[config.mk]
export PLATFORM = asap7
export DESIGN_NAME = acc_core
export DESIGN_NICKNAME = d
export VERILOG_FILES = /design/src/rtl/acc_core_pkg.sv /design/src/rtl/acc_core_alu.sv /design/src/rtl/acc_core.sv
export SDC_FILE = /design/constraint.sdc
export NUM_CORES = 1
export LEC_CHECK = 0
export BUFFER_PORTS_ARGS = -buffer_cell BUFx2_ASAP7_75t_R
export CAP_MARGIN = 25
export CORE_MARGIN = 1
export CORE_UTILIZATION = 38
export CORNER = BC
export CTS_BUF_LIST = BUFx4_ASAP7_75t_R BUFx8_ASAP7_75t_R BUFx16f_ASAP7_75t_R
export CTS_CLUSTER_SIZE = 30
export DETAILED_ROUTE_END_ITERATION = 16
export GPL_ROUTABILITY_DRIVEN = 0
export PLACE_DENSITY = 0.69
export SLEW_MARGIN = 10
export SYNTH_ARGS = -nofsm -noshare
export SYNTH_HDL_FRONTEND = slang
export SYNTH_SLANG_ARGS = --single-unit
export TNS_END_PERCENT = 20
[constraint.sdc]
# times in ps, capacitances in fF
create_clock -name clock -period 1190 [get_ports clock]
set_input_delay 238 -clock clock [delete_from_list [all_inputs] [get_ports clock]]
set_output_delay 238 -clock clock [all_outputs]
set_load 0.5 [all_outputs]
[src/rtl/acc_core_pkg.sv]
// acc_core_pkg: opcode and state types plus operand-width helper shared by acc_core.
// SHL/SHR are only implemented when ACC_CORE_SHIFT_EN is defined.
package acc_core_pkg;
    typedef enum logic [3:0] {
        OP_NOT, OP_XOR, OP_AND, OP_STORE, OP_LOAD, OP_ADD, OP_SUB, OP_OR,
        OP_JMP, OP_JZ, OP_JC, OP_SHL, OP_SHR, OP_LDI, OP_NOP, OP_HALT
    } opcode_e;

    typedef enum logic [2:0] {S_FETCH, S_DECODE, S_OPERAND, S_EXECUTE, S_HALT} state_e;

    function automatic int operand_width(int dw);
        return dw - 4;
    endfunction
endpackage

[src/rtl/acc_core_alu.sv]
// acc_core_alu: combinational accumulator datapath; writes_acc is low for opcodes that leave acc alone.
// SHL/SHR only decode when ACC_CORE_SHIFT_EN is defined, otherwise they behave as NOP.
module acc_core_alu
    import acc_core_pkg::*;
#(
    parameter int DW = 8
) (
    input  logic [3:0]    op,
    input  logic [DW-1:0] acc,
    input  logic [DW-1:0] m,
    input  logic          carry_in,
    output logic [DW-1:0] result,
    output logic          carry_out,
    output logic          writes_acc
);
    logic [DW:0] sum, diff;

    assign sum  = {1'b0, acc} + {1'b0, m};
    assign diff = {1'b0, acc} - {1'b0, m};

    // diff[DW] is the borrow: set exactly when m > acc
    always_comb begin
        result     = acc;
        carry_out  = carry_in;
        writes_acc = 1'b1;
        case (opcode_e'(op))
            OP_NOT:  result = ~m;
            OP_XOR:  result = acc ^ m;
            OP_AND:  result = acc & m;
            OP_OR:   result = acc | m;
            OP_LOAD: result = m;
            OP_LDI:  result = m;
            OP_ADD:  {carry_out, result} = sum;
            OP_SUB:  {carry_out, result} = diff;
`ifdef ACC_CORE_SHIFT_EN
            OP_SHL:  {carry_out, result} = {acc, 1'b0};
            OP_SHR:  {result, carry_out} = {1'b0, acc};
`endif
            default: writes_acc = 1'b0;
        endcase
    end
endmodule

[src/rtl/acc_core.sv]
// acc_core: multi-cycle accumulator CPU with one request/ready memory port.
// Define ACC_CORE_SHIFT_EN to enable the SHL/SHR opcodes.
module acc_core
    import acc_core_pkg::*;
#(
    parameter int DW = 8,
    parameter int AW = 8,
    parameter logic [AW-1:0] DATA_BASE = 'hF0
) (
    input  logic          clock,
    input  logic          reset,
    output logic          mem_req,
    output logic          mem_we,
    output logic [AW-1:0] mem_addr,
    output logic [DW-1:0] mem_wdata,
    input  logic          mem_ready,
    input  logic [DW-1:0] mem_rdata,
    output logic [AW-1:0] pc,
    output logic [DW-1:0] ir,
    output logic [DW-1:0] acc,
    output logic          zero,
    output logic          carry,
    output logic          halted
);
    localparam int OW = operand_width(DW);

    state_e        state_q, state_d;
    opcode_e       op;
    logic [AW-1:0] pc_q, pc_d;
    logic [DW-1:0] ir_q, ir_d, acc_q, acc_d, m_q, m_d, alu_m, alu_result;
    logic          zero_q, zero_d, carry_q, carry_d, alu_carry, alu_we;
    logic [OW-1:0] operand;
    logic          is_store, take_jump;

    assign op        = opcode_e'(ir_q[DW-1:DW-4]);
    assign operand   = ir_q[OW-1:0];
    assign is_store  = op == OP_STORE;
    assign alu_m     = op == OP_LDI ? DW'(operand) : m_q;
    assign take_jump = op == OP_JMP || (op == OP_JZ && zero_q) || (op == OP_JC && carry_q);

    acc_core_alu #(.DW(DW)) u_alu (
        .op(op),
        .acc(acc_q),
        .m(alu_m),
        .carry_in(carry_q),
        .result(alu_result),
        .carry_out(alu_carry),
        .writes_acc(alu_we)
    );

    // Gating with reset drops an in-flight request in the same cycle reset asserts
    assign mem_req   = (state_q == S_FETCH || state_q == S_OPERAND) && !reset;
    assign mem_we    = state_q == S_OPERAND && is_store;
    assign mem_addr  = state_q == S_OPERAND ? DATA_BASE + AW'(operand) : pc_q;
    assign mem_wdata = mem_we ? acc_q : '0;

    assign pc     = pc_q;
    assign ir     = ir_q;
    assign acc    = acc_q;
    assign zero   = zero_q;
    assign carry  = carry_q;
    assign halted = state_q == S_HALT;

    always_comb begin
        state_d = state_q;
        pc_d    = pc_q;
        ir_d    = ir_q;
        acc_d   = acc_q;
        m_d     = m_q;
        zero_d  = zero_q;
        carry_d = carry_q;
        case (state_q)
            S_FETCH: if (mem_ready) begin
                ir_d    = mem_rdata;
                pc_d    = pc_q + AW'(1);
                state_d = S_DECODE;
            end
            S_DECODE: state_d = ir_q[DW-1] ? S_EXECUTE : S_OPERAND;
            S_OPERAND: if (mem_ready) begin
                m_d     = is_store ? m_q : mem_rdata;
                state_d = S_EXECUTE;
            end
            S_EXECUTE: begin
                if (alu_we) begin
                    acc_d  = alu_result;
                    zero_d = alu_result == '0;
                end
                carry_d = alu_carry;
                pc_d    = take_jump ? AW'(operand) : pc_q;
                state_d = op == OP_HALT ? S_HALT : S_FETCH;
            end
            default: ;
        endcase
    end

    always_ff @(posedge clock or posedge reset) begin
        if (reset) begin
            state_q <= S_FETCH;
            pc_q    <= '0;
            ir_q    <= '0;
            acc_q   <= '0;
            m_q     <= '0;
            zero_q  <= 1'b0;
            carry_q <= 1'b0;
        end else begin
            state_q <= state_d;
            pc_q    <= pc_d;
            ir_q    <= ir_d;
            acc_q   <= acc_d;
            m_q     <= m_d;
            zero_q  <= zero_d;
            carry_q <= carry_d;
        end
    end
endmodule

==> metrics.txt, run 1 <==
outcome=complete, no violations; root buf cell=BUFx4; post-synthesis instance total=about 440; Inserted Diodes=0; First DRT Iteration DRCs=100; Netlist cell types=38; layout cell share with drive strength beyond 1=between 30% and 40%; Syn Area/Cell=0.1228 µm²; # DRC=0; Worst-Skew Late Latency=around 45 ps; VDD IR max=0.001933 V; worst hold stages=1; crit path cell chain=INVx1 -> OR3x1 -> AO21x1 -> NOR2x1 -> FAx1 -> INVx1 -> OR5x1 -> OA211x2 -> OA31x2 -> MAJx2 -> MAJx2 -> FAx1 -> XOR2x2 -> XNOR2x2 -> NAND2x1 -> OA211x2 -> OA211x2 -> AND4x1 -> AO32x2; setup total negative slack=0 ps; gr ovfl total=0; effective utilization at floorplan=roughly two fifths; r2r endpoint=zero; CP Launch Type=flop; worst setup path start=ir[5]; largest net degree at the start of global routing=30; Setup CP Type=reg -> reg; Layout Skew=between 3 and 4 ps; Max FO, Critical Path=29; Post-CTS Resized=0; Reg area=~14 µm²; cts hold-fix bufs=0; area leader, netlist=DFFASRHQNx1; Final Max Slew Viols=0; Hold Crit Class=reg -> reg; FF+latch count, synth=37; slew margin rel.=between 40% and 50%; Max Cap Viol=0; CTS tree=built; cts bufs inserted=5; core area=about 140 µm²; pwr/cell area=between 9000 and 10000 nW/µm²; required time of the critical path=around 1200 ps; commonest non-fill, non-tap cell in the layout=BUFx2; CTS max path bufs=2; die area=between 150 and 200 µm²; vias=approximately 4500; Endpoint, Worst Hold=acc[0]; most used cell, CP=OA211x2; fillers=just over 700; worst stage delay on the critical path=between 100 and 150 ps; First-pass DRT Iterations=3; DP Wirelength=1.048 mm; clock sinks=37; die extent in y=about 14 µm; worst min-delay path startpoint=acc[0]; main flop type after synthesis=DFFASRHQNx1; WL per Instance=~2.3 µm; first-pass GRT wire length=about 2.1 mm; CP arrival=685 ps; CP max-delay cell=DFFASRHQNx1; Final ANT Viol Nets=0; ranking of synthesized cells by area=DFFASRHQNx1, OA21x2, NAND2x1; RSZ-0062 raised after global routing=no; I/O pin count=between 50 and 60; Area Overhead vs Synth=12.42%; Post-CTS Setup Bufs=0; vias in the first global route=approximately 4000; Levels on crit path=19; htree depth=2; ys async rst share=100.0%; Yosys top cell area share=about a quarter; Worst path top cell family by delay=compound AO/OA/AOI/OAI gates; R2R depth=19; Worst-path clk slew=approximately 21 ps; Fmax=~1.5 GHz; cell area after synthesis=approximately 54 µm²; yosys warns=1; Final period util=a little under three fifths; Final Hold Fails=0; # rows=43; Final min period=roughly 650 ps; # nets final=~520; Port Buffer Count=55; RR Startpoint=ir[5]; DIE WIDTH=between 10 and 15 µm; Reg2Reg Setup Slack=approximately 540 ps; GR Util All Layers=about 8.6%; DR vias/cell=7.580; sequential area share after synthesis=26.02%; worst slew pin tran=between 150 and 200 ps; Critical Path Sink Type=flop; most frequent cells in the layout=BUFx2, INVx1, OA21x2; WL final=around 1.4 mm; # setup viols final=0; Min Hold Slack=45.58 ps; Multi-input gate area=about 35 µm²; worst path bufs/invs=2; P_leak=33.46 nW
-- area by class of cell --
type / count / share of cell area, %
multi-input cells: 324 / 58.23
flip-flops and latches: 37 / 23.15
repair buffers: 57 / 7.387
well taps: 86 / 4.139
inverters: 44 / 3.176
tie cells: 37 / 2.671
clock buffers: 5 / 0.8422
clock inverters: 3 / 0.4090
-- cell usage after synthesis (3+ instances only) --
master       instances
AND2x2              20
AND3x1              26
AND4x1              10
AND5x1               3
AO211x2              3
AO21x1              38
AO221x1              6
AO22x1               5
AO31x2               4
AOI211x1             3
AOI21x1              6
AOI221x1             3
BUFx2               26
BUFx3                5
DFFASRHQNx1         37
FAx1                 5
INVx1               44
MAJx2                5
NAND2x1             39
NOR2x1              14
OA211x2              9
OA21x2              41
OA22x2               5
OAI21x1             11
OR2x2                7
OR3x1               21
OR4x1               11
OR5x1                5
XNOR2x2             12
XOR2x2               4
-- worst register-to-register path: stages, from the launching register on --
cell and delay, ps:
DFFASRHQNx1 106, INVx1 95, OR3x1 51, AO21x1 32, NOR2x1 14, FAx1 31
INVx1 19, OR5x1 34, OA211x2 27, OA31x2 20, MAJx2 21, MAJx2 22
FAx1 26, XOR2x2 34, XNOR2x2 25, NAND2x1 7, OA211x2 22, OA211x2 20
AND4x1 19, AO32x2 20
-- flip-flops by register name, indices dropped and copies added, names as in the netlist --
name     cells
m_q          8
ir           8
carry        1
acc          8
state_q      3
zero         1
pc           8
-- report_power, final --
group,leakage [nW],internal (mW),switching [mW]
Sequential,4.43,0.0782,0.0576
Combinational,28.5,0.218,0.193
Clock,0.560,0.0116,0.0193
Total,33.5,0.308,0.270
-- stage by stage --
step                power [mW]  setup WS [ps]  instances  utilization (%)  instance area [µm²]
floorplan               0.4931          691.1        475                -                55.48
global placement        0.5406          558.5        583            43.04                59.37
detailed placement      0.5453          546.4        585            43.38                59.84
CTS                     0.5764          543.1        593            43.93                60.59
global route            0.5993          518.5        593            43.93                60.59
finish                  0.5782          535.3        593            43.93                60.59
-- cells by family after synthesis --
kind of cell	share of synthesized area [%]
DFF	26.02
buffers and inverters	8.439
xor gates and xnor gates	4.761
and+or+nand+nor	27.21
adders and majority gates	3.111
other	0.08115
AOI/OAI and AO/OA	30.38
-- worst max-delay path by stage --
stage | end
final | zero
after global routing | zero
after CTS | zero
after detailed placement | zero
after global placement | zero
after floorplan | zero
-- layer usage --
metal | share of wire [%] | routed length [µm] | global-route usage (%)
M6 | 0 | 0 | 0
M5 | 2.2 | 30 | 1.670
M4 | 13 | 180 | 3.324
M3 | 47 | 656 | 16.55
M2 | 37 | 517 | 20.69
M7 | 0 | 0 | 0
Power figures use the tool's default switching activity.
==> run 2: changes to the inputs <==
PLACE_DENSITY = 0.71   (was 0.69)
clock period = 595 ps   (was 1190 ps; I/O delays follow)
==> run 2 against run 1 <==
Combinational power is 110% higher; final cell count up 1.3%; worst setup slack worse by 470 ps; register-to-register slack lost 470 ps; global-route usage is essentially flat; critical endpoint unchanged; largest cell class unchanged; largest power group unchanged; highest routed layer unchanged.
==> metrics.txt, run 2 (synthesis results as in run 1) <==
# DRC=0; Final Hold Fails=0; pwr/cell area=about 19000 nW/µm²; RSZ-0062 raised after global routing=no; Setup CP Type=reg -> reg; worst stage delay on the critical path=70 ps; htree depth=2; Levels on crit path=19; Port Buffer Count=55; fillers=between 700 and 800; DR vias/cell=about 7.7; outcome=complete, no violations; RR Startpoint=ir[7]; Max Cap Viol=0; root buf cell=BUFx4; wire length on M2=roughly 520 µm; CP max-delay cell=DFFASRHQNx1; First-pass DRT Iterations=4; Final Max Slew Viols=0; die area=193.5 µm²; Final min period=roughly 530 ps; WL final=approximately 1.4 mm; CTS tree=built; Area Overhead vs Synth=13.82%; commonest non-fill, non-tap cell in the layout=BUFx2; CTS max path bufs=2; CP Launch Type=flop; M3 routed WL=669 µm; Post-CTS Resized=0; worst min-delay path startpoint=acc[0]; Final period util=88.88%; crit path cell chain=OR2x6 -> OR3x1 -> AO21x1 -> NOR2x1 -> FAx1 -> INVx1 -> OR5x1 -> OA211x2 -> OA31x2 -> MAJx2 -> MAJx2 -> FAx1 -> XOR2x2 -> XNOR2x2 -> NAND2x1 -> OA211x2 -> OA211x2 -> AND4x1 -> AO32x2; Max FO, Critical Path=11; Multi-input gate area=between 30 and 40 µm²; vias in the first global route=around 4000; GR Util All Layers=under 10%; P_leak=~34 nW; VDD IR max=0.003764 V; Endpoint, Worst Hold=acc[0]; I/O pin count=56; layout cell share with drive strength beyond 1=a little over a third; effective utilization at floorplan=approximately two fifths; Hold Crit Class=reg -> reg; WL per Instance=roughly 2.3 µm; # setup viols final=0; core area=roughly 140 µm²; fin cells=between 600 and 700; routed wl M4=between 150 and 200 µm; Fmax=1.891 GHz; # nets final=530; gr ovfl total=0; Reg2Reg Setup Slack=66 ps; first-pass GRT wire length=about 2.1 mm; CP arrival=between 500 and 600 ps; Final ANT Viol Nets=0; slew margin rel.=67.05%; most used cell, CP=OA211x2; Inserted Diodes=0; setup total negative slack=0 ps; die extent in y=roughly 14 µm; Placed Instances=about 600; most frequent cells in the layout=BUFx2, INVx1, OA21x2; # rows=43; Worst-Skew Late Latency=43 ps; r2r endpoint=zero; worst hold stages=1; required time of the critical path=between 600 and 700 ps; worst path bufs/invs=1; Worst-path clk slew=around 19 ps; First DRT Iteration DRCs=80; Post-CTS Setup Bufs=0; largest net degree at the start of global routing=26; vias=4601; cts hold-fix bufs=0; R2R depth=19; Layout Skew=between 2 and 3 ps; Reg area=roughly 14 µm²; DIE WIDTH=between 10 and 15 µm; Worst path top cell family by delay=compound AO/OA/AOI/OAI gates; DP Wirelength=roughly 1.1 mm; cts bufs inserted=5; worst slew pin tran=roughly 110 ps; clock sinks=37; Critical Path Sink Type=flop
[run 2: power by group]
part / leakage (nW) / switching [mW] / internal [mW] / total [mW]
Sequential: 4.43 / 0.0891 / 0.156 / 0.245
Combinational: 29.1 / 0.418 / 0.444 / 0.862
Clock: 0.587 / 0.0371 / 0.0265 / 0.0636
[run 2: worst max-delay path by stage]
stage | to | slack (ps) | from
floorplan | zero | 96 | ir[4]
global placement | zero | 84 | ir[7]
detailed placement | zero | 73 | ir[7]
CTS | zero | 71 | ir[7]
global route | zero | 54 | ir[7]
finish | zero | 66 | ir[7]
[run 2: layout make-up]
cell class              count  area share (%)
clock inverters             2          0.2852
multi-input cells         324           57.51
clock buffers               6          0.9981
well taps                  86           4.087
flip-flops and latches     37           22.86
tie cells                  37           2.638
inverters                  44           3.137
repair buffers             65           8.484
[run 2: stage by stage]
stage	util [%]	hold slack (ps)	total power, mW	area (µm²)	setup WS (ps)
CTS	44.48	45.78	1.165	61.35	70.65
global placement	43.55	46.06	1.094	60.07	83.76
floorplan	-	42.49	0.9862	55.48	96.11
global route	44.48	47.31	1.212	61.35	54.44
detailed placement	43.91	45.69	1.102	60.57	72.86
finish	44.48	45.87	1.171	61.35	66.17
[run 2: layer usage]
layer / global-route usage [%] / part of all wire [%] / vias up
M1: - / - / 1654
M2: 20.90 / 37 / 2516
M3: 17.01 / 48 / 394
M4: 2.688 / 13 / 37
M5: 1.434 / 1.9 / 0
M6: 0 / 0 / 0
M7: 0 / 0 / -
==> run 3: changes to the inputs <==
CELL_PAD_IN_SITES_DETAIL_PLACEMENT = 1   (was not set)
CELL_PAD_IN_SITES_GLOBAL_PLACEMENT = 1   (was not set)
PLACE_DENSITY = 0.84   (was 0.71)
==> run 3 against run 2 <==
Register-to-register slack barely moved; via count fell by 1.7%; worst setup slack got worse by 0.88 ps; first-iteration DRC count rose by 35%; combinational power barely moved; global-route usage rose by 0.46 points; critical path depth rose by 1; final cell count fell by 0.17%; clock skew rose by 0.28 ps; cell area fell by 0.24%; maximum frequency fell by 0.17%; non-clock buffer count fell by 1; highest routed layer is now M6.
==> metrics.txt, run 3 (synthesis results as in run 1) <==
outcome=complete, no violations; Inserted Diodes=0; clock share of power=5.4%; DP Wirelength=around 1.1 mm; Layout Skew=3.170 ps; Reg area=approximately 14 µm²; most frequent cells in the layout=BUFx2, INVx1, OA21x2; I/O pin count=56; DIE WIDTH=roughly 14 µm; overall power=about 1.2 mW; vias in the first global route=4231; CTS max path bufs=2; switch share=a little under half; die area=just under 200 µm²; slew margin rel.=between 60% and 70%; combinational share of power=74.0%; GR Util All Layers=9.098%; First-pass DRT Iterations=3; first-pass GRT wire length=roughly 2.2 mm; CP Launch Type=flop; cts hold-fix bufs=0; effective utilization at floorplan=39.08%; RSZ-0062 raised after global routing=no; required time of the critical path=approximately 630 ps; First DRT Iteration DRCs=108; Final period util=around nine tenths; Max FO, Critical Path=18; Cell Int Power=624.7 µW; # nets final=between 500 and 600; Final Hold Fails=0; htree depth=2; setup total negative slack=0 ps; commonest non-fill, non-tap cell in the layout=BUFx2; Net Sw Power=approximately 540 µW; Post-CTS Resized=0; fillers=a little under 1000; CP arrival=between 500 and 600 ps; Area Overhead vs Synth=13.55%; M3 routed WL=between 700 and 800 µm; top routing layer in use=M6; # setup viols final=0; DR vias/cell=7.540; largest net degree at the start of global routing=27; Final min period=around 530 ps; Critical Path Sink Type=flop; Fmax=roughly 1.9 GHz; Setup CP Type=reg -> reg; worst slew pin tran=106.4 ps; pwr/cell area=about 19000 nW/µm²; CTS tree=built; Worst-path clk slew=a little under 20 ps; Max Cap Viol=0; core area=roughly 140 µm²; clock sinks=37; # rows=43; Multi-input gate area=roughly 35 µm²; # DRC=0; Post-CTS Setup Bufs=0; gr ovfl total=0; vias=4524; Final Max Slew Viols=0; routed wl M4=between 100 and 150 µm; Port Buffer Count=55; layout cell share with drive strength beyond 1=36.38%; wire length on M2=563 µm; die extent in y=approximately 14 µm; Final ANT Viol Nets=0; cts bufs inserted=5; Seq pwr share=roughly a fifth; Hold Crit Class=reg -> reg; root buf cell=BUFx4; VDD IR max=~0.0043 V; Worst-Skew Late Latency=around 44 ps; WL final=1.446 mm; P_leak=approximately 34 nW; WL per Instance=between 2 and 2.5 µm
==> run 3: cell types whose count changed in the layout (fill, tap and decap cells not counted) <==
cell | before | now
BUFx10 | 0 | 1
BUFx12f | 1 | 0
BUFx3 | 8 | 7
==> run 3: critical path: stages, from the launching register on <==
cell,delay (ps)
DFFASRHQNx1,50
BUFx3,28
OR2x6,25
OR3x1,26
AO21x1,27
NOR2x1,13
FAx1,32
INVx1,19
OR5x1,33
OA211x2,27
OA31x2,20
MAJx2,21
MAJx2,22
FAx1,26
XOR2x2,34
XNOR2x2,25
NAND2x1,7
OA211x2,22
OA211x2,20
AND4x1,19
AO32x2,20
==> run 3: cell type report <==
type | instances | area share [%]
clock buffers | 6 | 1.000
clock inverters | 2 | 0.2859
inverters | 44 | 3.144
multi-input cells | 324 | 57.65
flip-flops and latches | 37 | 22.92
well taps | 86 | 4.097
tie cells | 37 | 2.644
repair buffers | 64 | 8.266
==> run 3: metrics by stage <==
step | hold WS (ps) | instance area (µm²) | worst slack (ps) | utilization (%) | instances
final | 46.94 | 61.21 | 65.28 | 44.38 | 600
after global routing | 47.60 | 61.21 | 54.30 | 44.38 | 600
after CTS | 46.44 | 61.21 | 69.78 | 44.38 | 600
after detailed placement | 45.30 | 60.42 | 71.78 | 43.81 | 592
after global placement | 45.57 | 59.98 | 80.33 | 43.49 | 590
after floorplan | 42.49 | 55.48 | 96.11 | - | 475
==> run 3: worst paths after layout <==
check / start / endpoint / slack, ps / cells after the start
max: ir[4] / zero / 65 / 20
min: acc[0] / acc[0] / 47 / 1
max reg2reg: ir[4] / zero / 65 / 20
min reg2reg: acc[0] / acc[0] / 47 / 1
max in group asynchronous: reset / zero / 447 / 4
min in group asynchronous: reset / pc[3] / 82 / 2
==> run 3: power groups by stage <==
stage	registers (mW)	logic, mW	clock network (mW)
after floorplan	0.203	0.783	0
after global placement	0.242	0.849	0
after detailed placement	0.243	0.860	0
after CTS	0.241	0.863	0.0636
after global routing	0.246	0.899	0.0664
final	0.241	0.865	0.0632
==> run 3: metal layers <==
| layer | up-vias | global-route usage [%] |
|---|---|---|
| M7 | - | 0 |
| M6 | 0 | 0 |
| M5 | 2 | 1.605 |
| M4 | 27 | 2.544 |
| M3 | 290 | 18.75 |
| M2 | 2553 | 21.22 |
| M1 | 1652 | - |
